--- config.mk ---
export PLATFORM = ihp-sg13g2
export DESIGN_NAME = axicb_wdata_steer
export DESIGN_NICKNAME = d
export VERILOG_FILES = /design/src/rtl/axicb_wdata_steer.sv
export SDC_FILE = /design/constraint.sdc
export NUM_CORES = 1
export LEC_CHECK = 0
export ABC_AREA = 1
export CAP_MARGIN = 20
export CORE_MARGIN = 20
export CORE_UTILIZATION = 35
export DETAILED_ROUTE_END_ITERATION = 10
export DONT_BUFFER_PORTS = 1
export GPL_ROUTABILITY_DRIVEN = 0
export HOLD_SLACK_MARGIN = 0.08
export PLACE_DENSITY = 0.56
export SLEW_MARGIN = 20
export SYNTH_ARGS = -nofsm -noshare
export SYNTH_HDL_FRONTEND = slang
export SYNTH_SLANG_ARGS = --single-unit
export TNS_END_PERCENT = 50
--- constraint.sdc ---
create_clock -name aclk -period 1.49 [get_ports aclk]
set_input_delay 0 -clock aclk [delete_from_list [all_inputs] [get_ports aclk]]
set_output_delay 0 -clock aclk [all_outputs]
set_load 0.05 [all_outputs]
--- src/rtl/axicb_wdata_steer.sv ---
// Write-data steering for an AXI crossbar slave port: queues address-channel grants
// in order and routes each granted requester's W burst to the target until WLAST.
module axicb_wdata_steer #(
   parameter int REQ_NB = 4,
   parameter int DATA_W = 64,
   parameter int DEPTH  = 4
) (
   input  logic                     aclk,
   input  logic                     aresetn,
   input  logic                     srst,
   input  logic                     gvalid,
   input  logic [REQ_NB-1:0]        grant,
   output logic                     gready,
   input  logic [REQ_NB-1:0]        s_wvalid,
   output logic [REQ_NB-1:0]        s_wready,
   input  logic [REQ_NB-1:0]        s_wlast,
   input  logic [REQ_NB*DATA_W-1:0] s_wdata,
   output logic                     m_wvalid,
   input  logic                     m_wready,
   output logic                     m_wlast,
   output logic [DATA_W-1:0]        m_wdata,
   output logic                     err
);

   localparam int IW = $clog2(REQ_NB);
   localparam int PW = $clog2(DEPTH);
   localparam int CW = PW + 1;

   logic [IW-1:0] mem [DEPTH];
   logic [PW-1:0] wptr;
   logic [PW-1:0] rptr;
   logic [CW-1:0] count;
   logic [IW-1:0] gidx;
   logic [IW-1:0] head;
   logic          onehot;
   logic          empty;
   logic          push;
   logic          pop;

   assign onehot = (grant != '0) && ((grant & (grant - REQ_NB'(1))) == '0);
   assign empty  = (count == '0);
   assign gready = (count < CW'(DEPTH));
   assign push   = gvalid && gready && onehot;
   assign head   = mem[rptr];
   assign pop    = !empty && m_wvalid && m_wready && m_wlast;

   always_comb begin
      gidx = '0;
      for (int unsigned i = 0; i < REQ_NB; i++) begin
         if (grant[i]) gidx = IW'(i);
      end
   end

   // Only the head requester sees m_wready; everything else is held off.
   always_comb begin
      m_wvalid = 1'b0;
      m_wlast  = 1'b0;
      m_wdata  = '0;
      s_wready = '0;
      for (int unsigned i = 0; i < REQ_NB; i++) begin
         if (!empty && (head == IW'(i))) begin
            m_wvalid    = s_wvalid[i];
            m_wlast     = s_wlast[i];
            m_wdata     = s_wdata[i*DATA_W +: DATA_W];
            s_wready[i] = m_wready;
         end
      end
   end

   always_ff @(posedge aclk or negedge aresetn) begin
      if (!aresetn) begin
         wptr  <= '0;
         rptr  <= '0;
         count <= '0;
         err   <= 1'b0;
      end else if (srst) begin
         wptr  <= '0;
         rptr  <= '0;
         count <= '0;
         err   <= 1'b0;
      end else begin
         if (push) wptr <= wptr + PW'(1);
         if (pop)  rptr <= rptr + PW'(1);
         unique case ({push, pop})
            2'b10:   count <= count + CW'(1);
            2'b01:   count <= count - CW'(1);
            default: count <= count;
         endcase
         if (gvalid && gready && !onehot) err <= 1'b1;
      end
   end

   always_ff @(posedge aclk) begin
      if (push) mem[wptr] <= gidx;
   end

endmodule

# Word level (Yosys, flattened, before mapping)
# Memories as Yosys holds them, arrays and structs flattened.
# Index checks and enable logic that the tools add are counted.
[word_totals] regBits=8 ramBits=8 in_bits=273 out_inout_bits=72 wordCells=67 n_memories=1
[op_classes] addsub=5 order_cmp=1 eq_ne=5 mux=29 bitwise=1 n_reduce_logical=21
[mem_list] memory="mem" words=4 width=2 rd=1 rd_clocked_by_memory_dff=0 write_ports=1 line="29" source="logic [IW-1:0] mem [DEPTH];"
[ops] operator="64-bit 2-to-1 mux" count=4
[ops] operator="1-bit 2-to-1 mux" count=17
[ops] operator="2-bit 2-to-1 mux" count=6
[ops] operator="1-bit logical AND" count=11
[ops] operator="2-bit == test, second input constant" count=3
[ops] operator="3-bit one-hot mux with 2 select lines" count=1
[ops] operator="2-bit nonzero test" count=3
[ops] operator="2-bit by 1-bit adder with 2-bit output, second input constant" count=2
[ops] operator="4-bit AND" count=1
[ops] operator="2-bit by 1-bit == test with 1-bit output, second input constant" count=2
[ops] operator="4-bit logical NOT" count=1
[ops] operator="4-bit nonzero test" count=1
[ops] operator="4-bit by 1-bit subtractor with 4-bit output, second input constant" count=1
[ops] operator="3-bit by 1-bit adder with 3-bit output, second input constant" count=1
[ops] operator="3-bit logical NOT" count=1
[ops] operator="3-bit less-than comparator, second input constant" count=1
[ops] operator="3-bit 2-to-1 mux" count=1
[ops] operator="3-bit nonzero test" count=1
[ops] operator="3-bit by 1-bit subtractor with 3-bit output, second input constant" count=1
[ops] operator="1-bit logical NOT" count=2
[ops] operator="2-bit logical NOT" count=1

# Logic depth before layout (Yosys ltp)
# Gate-level depths: netlist of run 1.
[logic_depth] word_depth=13 ltp_mapped=17

# Worst setup path after synthesis of run 1
# OpenSTA, ideal clock, no wires.
[synth_path] path_type="register to register" from="reg rptr[0]" to="reg count[1]" arrival_time_ns=1.386 t_required_ns=1.371 slack_ns=-0.015 stages_incl_launch_ff=16 path_buffers=0 synth_period_minus_slack_ns=1.505 cell_sequence="dfrbpq_1 > inv_4 > nand2_1 > nand3_1 > nand2_2 > inv_1 > nor2_2 > nand2_1 > o21ai_1 > inv_1 > nand2_2 > nand3_1 > xnor2_1 > xnor2_1 > nand2_1 > nand2_1"
[synth_between] word_cells_on_any_way=25
[synth_rtl] element="start, declared" line="31" source="logic [PW-1:0] rptr;"
[synth_rtl] element="start signal, assigned" line="83" source="if (pop) rptr <= rptr + PW'(1);"
[synth_rtl] element="memory read 4 x 2 bit *"
[synth_rtl] element="2-bit logical NOT" line="61" source="if (!empty && (head == IW'(i))) begin"
[synth_rtl] element="1-bit logical AND" line="61"
[synth_rtl] element="1-bit 2-to-1 mux (3 in a row)" line="61"
[synth_rtl] element="1-bit 2-to-1 mux *" line="61"
[synth_rtl] element="net m_wlast" line="20" source="output logic m_wlast,"
[synth_rtl] element="1-bit logical AND *" line="45" source="assign pop = !empty && m_wvalid && m_wready && m_wlast;"
[synth_rtl] element="2-bit by 1-bit == test with 1-bit output / 2-bit == test (equally long branches)" line="84" source="unique case ({push, pop})"
[synth_rtl] element="3-bit one-hot mux with 2 select lines" line="84"
[synth_rtl] element="3-bit 2-to-1 mux" line="76" source="end else if (srst) begin"
[synth_rtl] element="end signal, assigned" line="85" source="2'b10: count <= count + CW'(1);"
[synth_rtl] element="end signal, assigned" line="86" source="2'b01: count <= count - CW'(1);"
[synth_rtl] element="end signal, assigned" line="87" source="default: count <= count;"
[synth_rtl] element="end, declared" line="32" source="logic [CW-1:0] count;"
# Mark *: on every way through the listed nets, which the timed path passes. The rest lies on a longest branch.
# A chain may end at the register's enable or synchronous reset.

# Worst setup path after layout of run 1
[layout_path] from="reg rptr[0]" to="reg count[0]"
[layout_between] elab_chain_cells=13 word_cells_on_any_way=25
[layout_rtl] element="memory read 4 x 2 bit *"
[layout_rtl] element="2-bit logical NOT" line="61"
[layout_rtl] element="1-bit logical AND" line="61"
[layout_rtl] element="1-bit 2-to-1 mux (4 in a row)" line="61"
[layout_rtl] element="1-bit logical AND (2 in a row)" line="45"
[layout_rtl] element="1-bit logical AND *" line="45"
[layout_rtl] element="2-bit by 1-bit == test with 1-bit output / 2-bit == test (equally long branches)" line="84"
[layout_rtl] element="3-bit one-hot mux with 2 select lines" line="84"
[layout_rtl] element="3-bit 2-to-1 mux" line="76"
# Mark *: on every way between the ends. The rest lies on a longest branch, timed or not.

==> impl_metrics.json, run 1 <==
{
  "finalHoldViolCount": 0,
  "post-place-ws_ps": -64.6,
  "p_per_area_mw_per_mm2": 945,
  "fmax_mhz": 623,
  "power.share.switching": 0.497,
  "finalMaxSlewViolations": 0,
  "die_area_sq_mm": 0.0213,
  "crit_start": "rptr[0]",
  "first_global_vias": 3361,
  "worst_slack_ps": -114,
  "r2r-start": "rptr[0]",
  "syn_area_sq_mm": 0.00394,
  "fp.dieH_um": 146,
  "grt_max_degree": 9,
  "num_vias": 3761,
  "clk_pin_slew_ps": 40,
  "clockBufferDepth": 2,
  "synth_cells": 372,
  "ys_ff_latch": 16,
  "reg2reg_to": "count[0]",
  "layoutNonFillerInstCount": 510,
  "violations": "negative setup slack",
  "start_kind": "register",
  "drive_above_1_share": 0.280,
  "placed_cell_area_sq_mm": 0.00578,
  "r2r_setup_slack_ps": -110,
  "port-buffer-count": 0,
  "root_buffer": "buf_4",
  "wl_mm": 23.0,
  "final_cell_mix": "a22oi_1 (128), nand2_1 (85), buf_8 (73)",
  "cp-end-kind": "register",
  "required_ps": 1550,
  "final_area_sq_mm": 0.00650,
  "core-area_sq_mm": 0.0108,
  "finalSetupViolations": 48,
  "tightest_slew_ps": 255,
  "fin_crit_sh": 1.08,
  "cap_violations": 0,
  "intPower_w": 0.00309,
  "yosysUniqueCellTypes": 20,
  "skew_ps": 4.36,
  "drtAntennaViolNets": 0,
  "min_period_ps": 1600,
  "htree_num_levels": 2,
  "worstHoldPathCells": 3,
  "start_util": 0.365,
  "min_from": "grant[3]",
  "row_count": 27,
  "dp_hpwl_mm": 20.6,
  "yosys_warnings": 1,
  "dp.cells": 479,
  "crit_type": "register to register",
  "firstDrtPassIters": 5,
  "drt_iter0_drc": 277,
  "avgRoutedWirePerCell_um": 45.1,
  "clkPwrFrac": 0.042,
  "irDropWorstVdd_mv": 17.4,
  "cts_buffers": 5,
  "groute.usage.overall": 0.138,
  "leakage_nw": 336,
  "syn_area_per_cell_sq_um": 10.6,
  "hold_end": "mem[1][1]",
  "rsz0062_at_grt": "true",
  "drv_fanout": 0,
  "status": "finished with violations",
  "grtUsagemetal3": 0.202,
  "fin_nets": 782,
  "switching_power_w": 0.00305,
  "final_common_cell": "a22oi_1",
  "total_power_w": 0.00614,
  "ys_area_sq_mm": 0.00393,
  "slew_headroom": 0.898,
  "n_antenna_cell": 0,
  "cp_max_fo": 6,
  "power_frac_comb": 0.843,
  "drc": 0,
  "io_pins": 345,
  "worstPathArrival_ps": 1660,
  "tritoncts": "done",
  "grt_pass1_wl_mm": 31.2,
  "grt_busiest_layer": "Metal2",
  "r2r_cells": 15,
  "clock_latency_ps": 190,
  "die_w_um": 146,
  "hp-class": "input port to register",
  "power_frac_seq": 0.115,
  "antenna_found_initial": 0,
  "cts_sinks": 16,
  "overflow": 0,
  "grt_use_metal4": 0.0226,
  "grt_use_metal2": 0.335,
  "synth_sequential_area_ratio": 0.199,
  "area_growth_syn_to_layout_pct": 65.1,
  "num_tap_cells": 0,
  "avgViaCountPerCell": 7.37
}
[cell type report]
cell class,instances,area (sq um)
tie,8,58.1
sequential,16,786
timing repair buffer,151,2520
clock buffer,8,94.3
fill,599,4280
multi-input combinational,305,2910
inverter,22,132
[critical path, stage by stage (launching register included)]
cell      delay [ps]
dfrbpq_2         220
inv_4             50
nand2_2           30
nand3_1          130
nand2_1          110
nand2_2           90
buf_1            100
nor3_1           120
a21oi_1           80
nand2_2           70
nand2_2           80
a21oi_2           80
nand2_2          100
buf_1             90
buf_1             60
o21ai_1           70
[repair_timing]
item	4_1_cts	5_1_grt
pin swaps	10	11
hold buffers	8	1
setup endpoints to repair	62	68
setup buffers	13	4
hold endpoints to repair	20	3
gates resized for setup	55	30
[sequential cells by signal, summed over array words and instances (netlist names)]
signal and cells:
rptr 2, count 3, err 1, wptr 2, mem 8
[layer usage]
metal   wire [um]  vias up
Metal1          -     1658
Metal2      10600     1794
Metal3       9730      283
Metal4       2240       26
Metal5        417        -
[kinds of logic (layout without fill, tap and decap cells)]
group | Yosys count | in the layout | share of synthesized area
AND/OR/NAND/NOR | 156 | 156 | 0.310
AO/OA/AOI/OAI | 146 | 146 | 0.395
buffers and inverters | 50 | 181 | 0.0835
flip-flops | 16 | 16 | 0.199
XOR/XNOR | 3 | 3 | 0.0111
other | 1 | 8 | 0.00185
[through the flow]
stage,util,hold slack [ps],setup TNS [ps]
2_1_floorplan,-,52.7,0
3_3_place_gp,0.536,60.0,0
3_5_place_dp,0.536,62.5,-341
4_1_cts,0.588,-127,-142
5_1_grt,0.603,101,-10230
6_report,0.603,93.2,-1460
[power groups by stage]
| stage | Combinational (W) | Sequential (W) | Clock, W |
|---|---|---|---|
| after floorplan | 0.00246 | 0.000704 | 0 |
| after CTS | 0.00504 | 0.000706 | 0.000258 |
| after detailed placement | 0.00479 | 0.000711 | 0 |
| after global routing | 0.00541 | 0.000712 | 0.000282 |
| final | 0.00518 | 0.000708 | 0.000257 |
| after global placement | 0.00477 | 0.000711 | 0 |
[worst max-delay path by stage]
| stage | cells past startpoint | to |
|---|---|---|
| CTS | 14 | count[1] |
| floorplan | 14 | count[1] |
| detailed placement | 15 | count[1] |
| finish | 15 | count[0] |
| global route | 16 | count[1] |
| global placement | 12 | m_wdata[5] |
[synth_stat cells, drive strengths merged]
library cell / count / area share
a22oi: 128 / 0.35
nand2: 101 / 0.19
buf: 28 / 0.052
inv: 22 / 0.032
nor2: 22 / 0.042
dfrbpq: 16 / 0.20
nand3: 15 / 0.035
nor3: 12 / 0.028
a21oi: 11 / 0.025
o21ai: 7 / 0.016
nor2b: 4 / 0.010
xnor2: 2 / 0.0074
nand2b: 1 / 0.0023
nand3b: 1 / 0.0032
tiehi: 1 / 0.0018
xor2: 1 / 0.0037
(Power assumes the default switching activity.)
==> run 2: changes to the inputs <==
--- a/config.mk
+++ b/config.mk
@@ -13,6 +13,7 @@
 export DONT_BUFFER_PORTS = 1
 export GPL_ROUTABILITY_DRIVEN = 0
 export HOLD_SLACK_MARGIN = 0.08
+export MAX_ROUTING_LAYER = Metal4
 export PLACE_DENSITY = 0.56
 export SLEW_MARGIN = 20
 export SYNTH_ARGS = -nofsm -noshare
==> impl_metrics.json, run 2 (synthesis gave the netlist of run 1 again) <==
{
  "dp_hpwl_mm": 20.6,
  "hp-class": "input port to register",
  "core-area_sq_mm": 0.0108,
  "num_tap_cells": 0,
  "required_ps": 1550,
  "cp_max_fo": 6,
  "avgViaCountPerCell": 7.34,
  "first_global_vias": 3333,
  "cap_violations": 0,
  "violations": "negative setup slack",
  "cts_sinks": 16,
  "worst_slack_ps": -116,
  "fin_crit_sh": 1.08,
  "start_util": 0.365,
  "clock_latency_ps": 190,
  "cp_common_cell": "nand2_2",
  "drc": 0,
  "whs_ps": 88.0,
  "root_buffer": "buf_4",
  "leakage_nw": 336,
  "groute.usage.overall": 0.191,
  "total_power_w": 0.00615,
  "fp.dieH_um": 146,
  "die_area_sq_mm": 0.0213,
  "clk_pin_slew_ps": 40,
  "crit_type": "register to register",
  "tritoncts": "done",
  "largestRegisters": "mem x8, count x3",
  "worstHoldPathCells": 3,
  "io_pins": 345,
  "clkPwrFrac": 0.042,
  "top_register": "mem",
  "row_count": 27,
  "antenna_found_initial": 0,
  "finalSetupViolations": 49,
  "finalHoldViolCount": 0,
  "firstDrtPassIters": 4,
  "switching_power_w": 0.00306,
  "status": "finished with violations",
  "fin_setup_tns_ps": -1370,
  "port-buffer-count": 0,
  "finalMaxSlewViolations": 0,
  "drv_fanout": 0,
  "cts_buffers": 5,
  "cp-end-kind": "register",
  "slowest_stage": "dfrbpq_2",
  "num_vias": 3742,
  "final_cell_mix": "a22oi_1 (128), nand2_1 (85), buf_8 (73)",
  "avgRoutedWirePerCell_um": 45.1,
  "die_w_um": 146,
  "power.share.switching": 0.498,
  "intPower_w": 0.00309,
  "grt_max_degree": 9,
  "wl_mm": 23.0,
  "fin_nets": 782,
  "drtAntennaViolNets": 0,
  "skew_ps": 4.69,
  "final_common_cell": "a22oi_1",
  "grt_pass1_wl_mm": 31.3,
  "drt_iter0_drc": 275,
  "layoutNonFillerInstCount": 510,
  "power_frac_comb": 0.843,
  "start_kind": "register",
  "rsz0062_at_grt": "true",
  "worstPathArrival_ps": 1670,
  "dp.cells": 479,
  "r2r_cells": 15,
  "min_period_ps": 1610,
  "p_per_area_mw_per_mm2": 946,
  "htree_num_levels": 2,
  "fmax_mhz": 623,
  "tightest_slew_ps": 255,
  "drive_above_1_share": 0.280,
  "n_antenna_cell": 0,
  "largest_reg_flops": 8,
  "max_stage_delay_ps": 220,
  "slew_headroom": 0.898,
  "overflow": 0,
  "crit_chain": "inv_4 > nand2_2 > nand3_1 > nand2_1 > nand2_2 > buf_1 > nor3_1 > a21oi_1 > nand2_2 > nand2_2 > a21oi_2 > nand2_2 > buf_1 > buf_1 > o21ai_1",
  "area_growth_syn_to_layout_pct": 65.1,
  "power_frac_seq": 0.115,
  "irDropWorstVdd_mv": 17.5,
  "clockBufferDepth": 2,
  "num-fill-cells": 599
}
==> run 2: cell counts in the layout (fill, tap and decap cells not counted) <==
No cell type changed its count.
==> run 2: final timing paths <==
check	slack (ps)	endpoint	start
worst max-delay path	-120	count[0]	rptr[0]
worst min-delay path	90	mem[1][1]	grant[3]
worst max register to register	-120	count[0]	rptr[0]
worst min register to register	300	mem[0][1]	mem[0][1]
max in group asynchronous	990	rptr[0]	aresetn
min in group asynchronous	480	count[1]	aresetn
==> run 2: what timing repair did <==
item,CTS,global route
setup buffers,13,4
setup endpoints to repair,62,68
gates resized for setup,55,30
hold buffers,8,1
pin swaps,10,11
hold endpoints to repair,20,3
==> run 2: metal layers <==
| layer | routed length (um) | track usage |
|---|---|---|
| Metal5 | 0 | - |
| Metal3 | 10200 | 0.211 |
| Metal2 | 10900 | 0.347 |
| Metal4 | 1890 | 0.0103 |
==> run 2: power groups by stage <==
stage / sequential (W) / combinational, W / clock (W)
6_report: 0.000708 / 0.00518 / 0.000257
4_1_cts: 0.000706 / 0.00504 / 0.000258
2_1_floorplan: 0.000704 / 0.00246 / 0
3_5_place_dp: 0.000711 / 0.00479 / 0
5_1_grt: 0.000712 / 0.00541 / 0.000282
3_3_place_gp: 0.000711 / 0.00477 / 0
==> run 2: critical path, delay by kind of cell, from the launching register on <==
kind,cells,cell delay [ps]
and+or+nand+nor,8,720
DFF,1,220
buffers and inverters,4,300
AOI/OAI and AO/OA,3,230
==> run 2: final cells by class <==
cell class | instances | area [sq um] | area share
flip-flops and latches | 16 | 786 | 0.121
inverters | 22 | 132 | 0.0204
repair buffers | 151 | 2520 | 0.387
tie cells | 8 | 58.1 | 0.00893
multi-input cells | 305 | 2910 | 0.448
clock buffers | 8 | 94.3 | 0.0145
==> run 2: per-stage QoR <==
| stage | cell area [sq um] | util | setup WS (ps) |
|---|---|---|---|
| final | 6500 | 0.603 | -116 |
| after global placement | 5780 | 0.536 | 3.25 |
| after floorplan | 3990 | - | 15.8 |
| after detailed placement | 5780 | 0.536 | -64.6 |
| after global routing | 6500 | 0.603 | -260 |
| after CTS | 6340 | 0.588 | -53.2 |
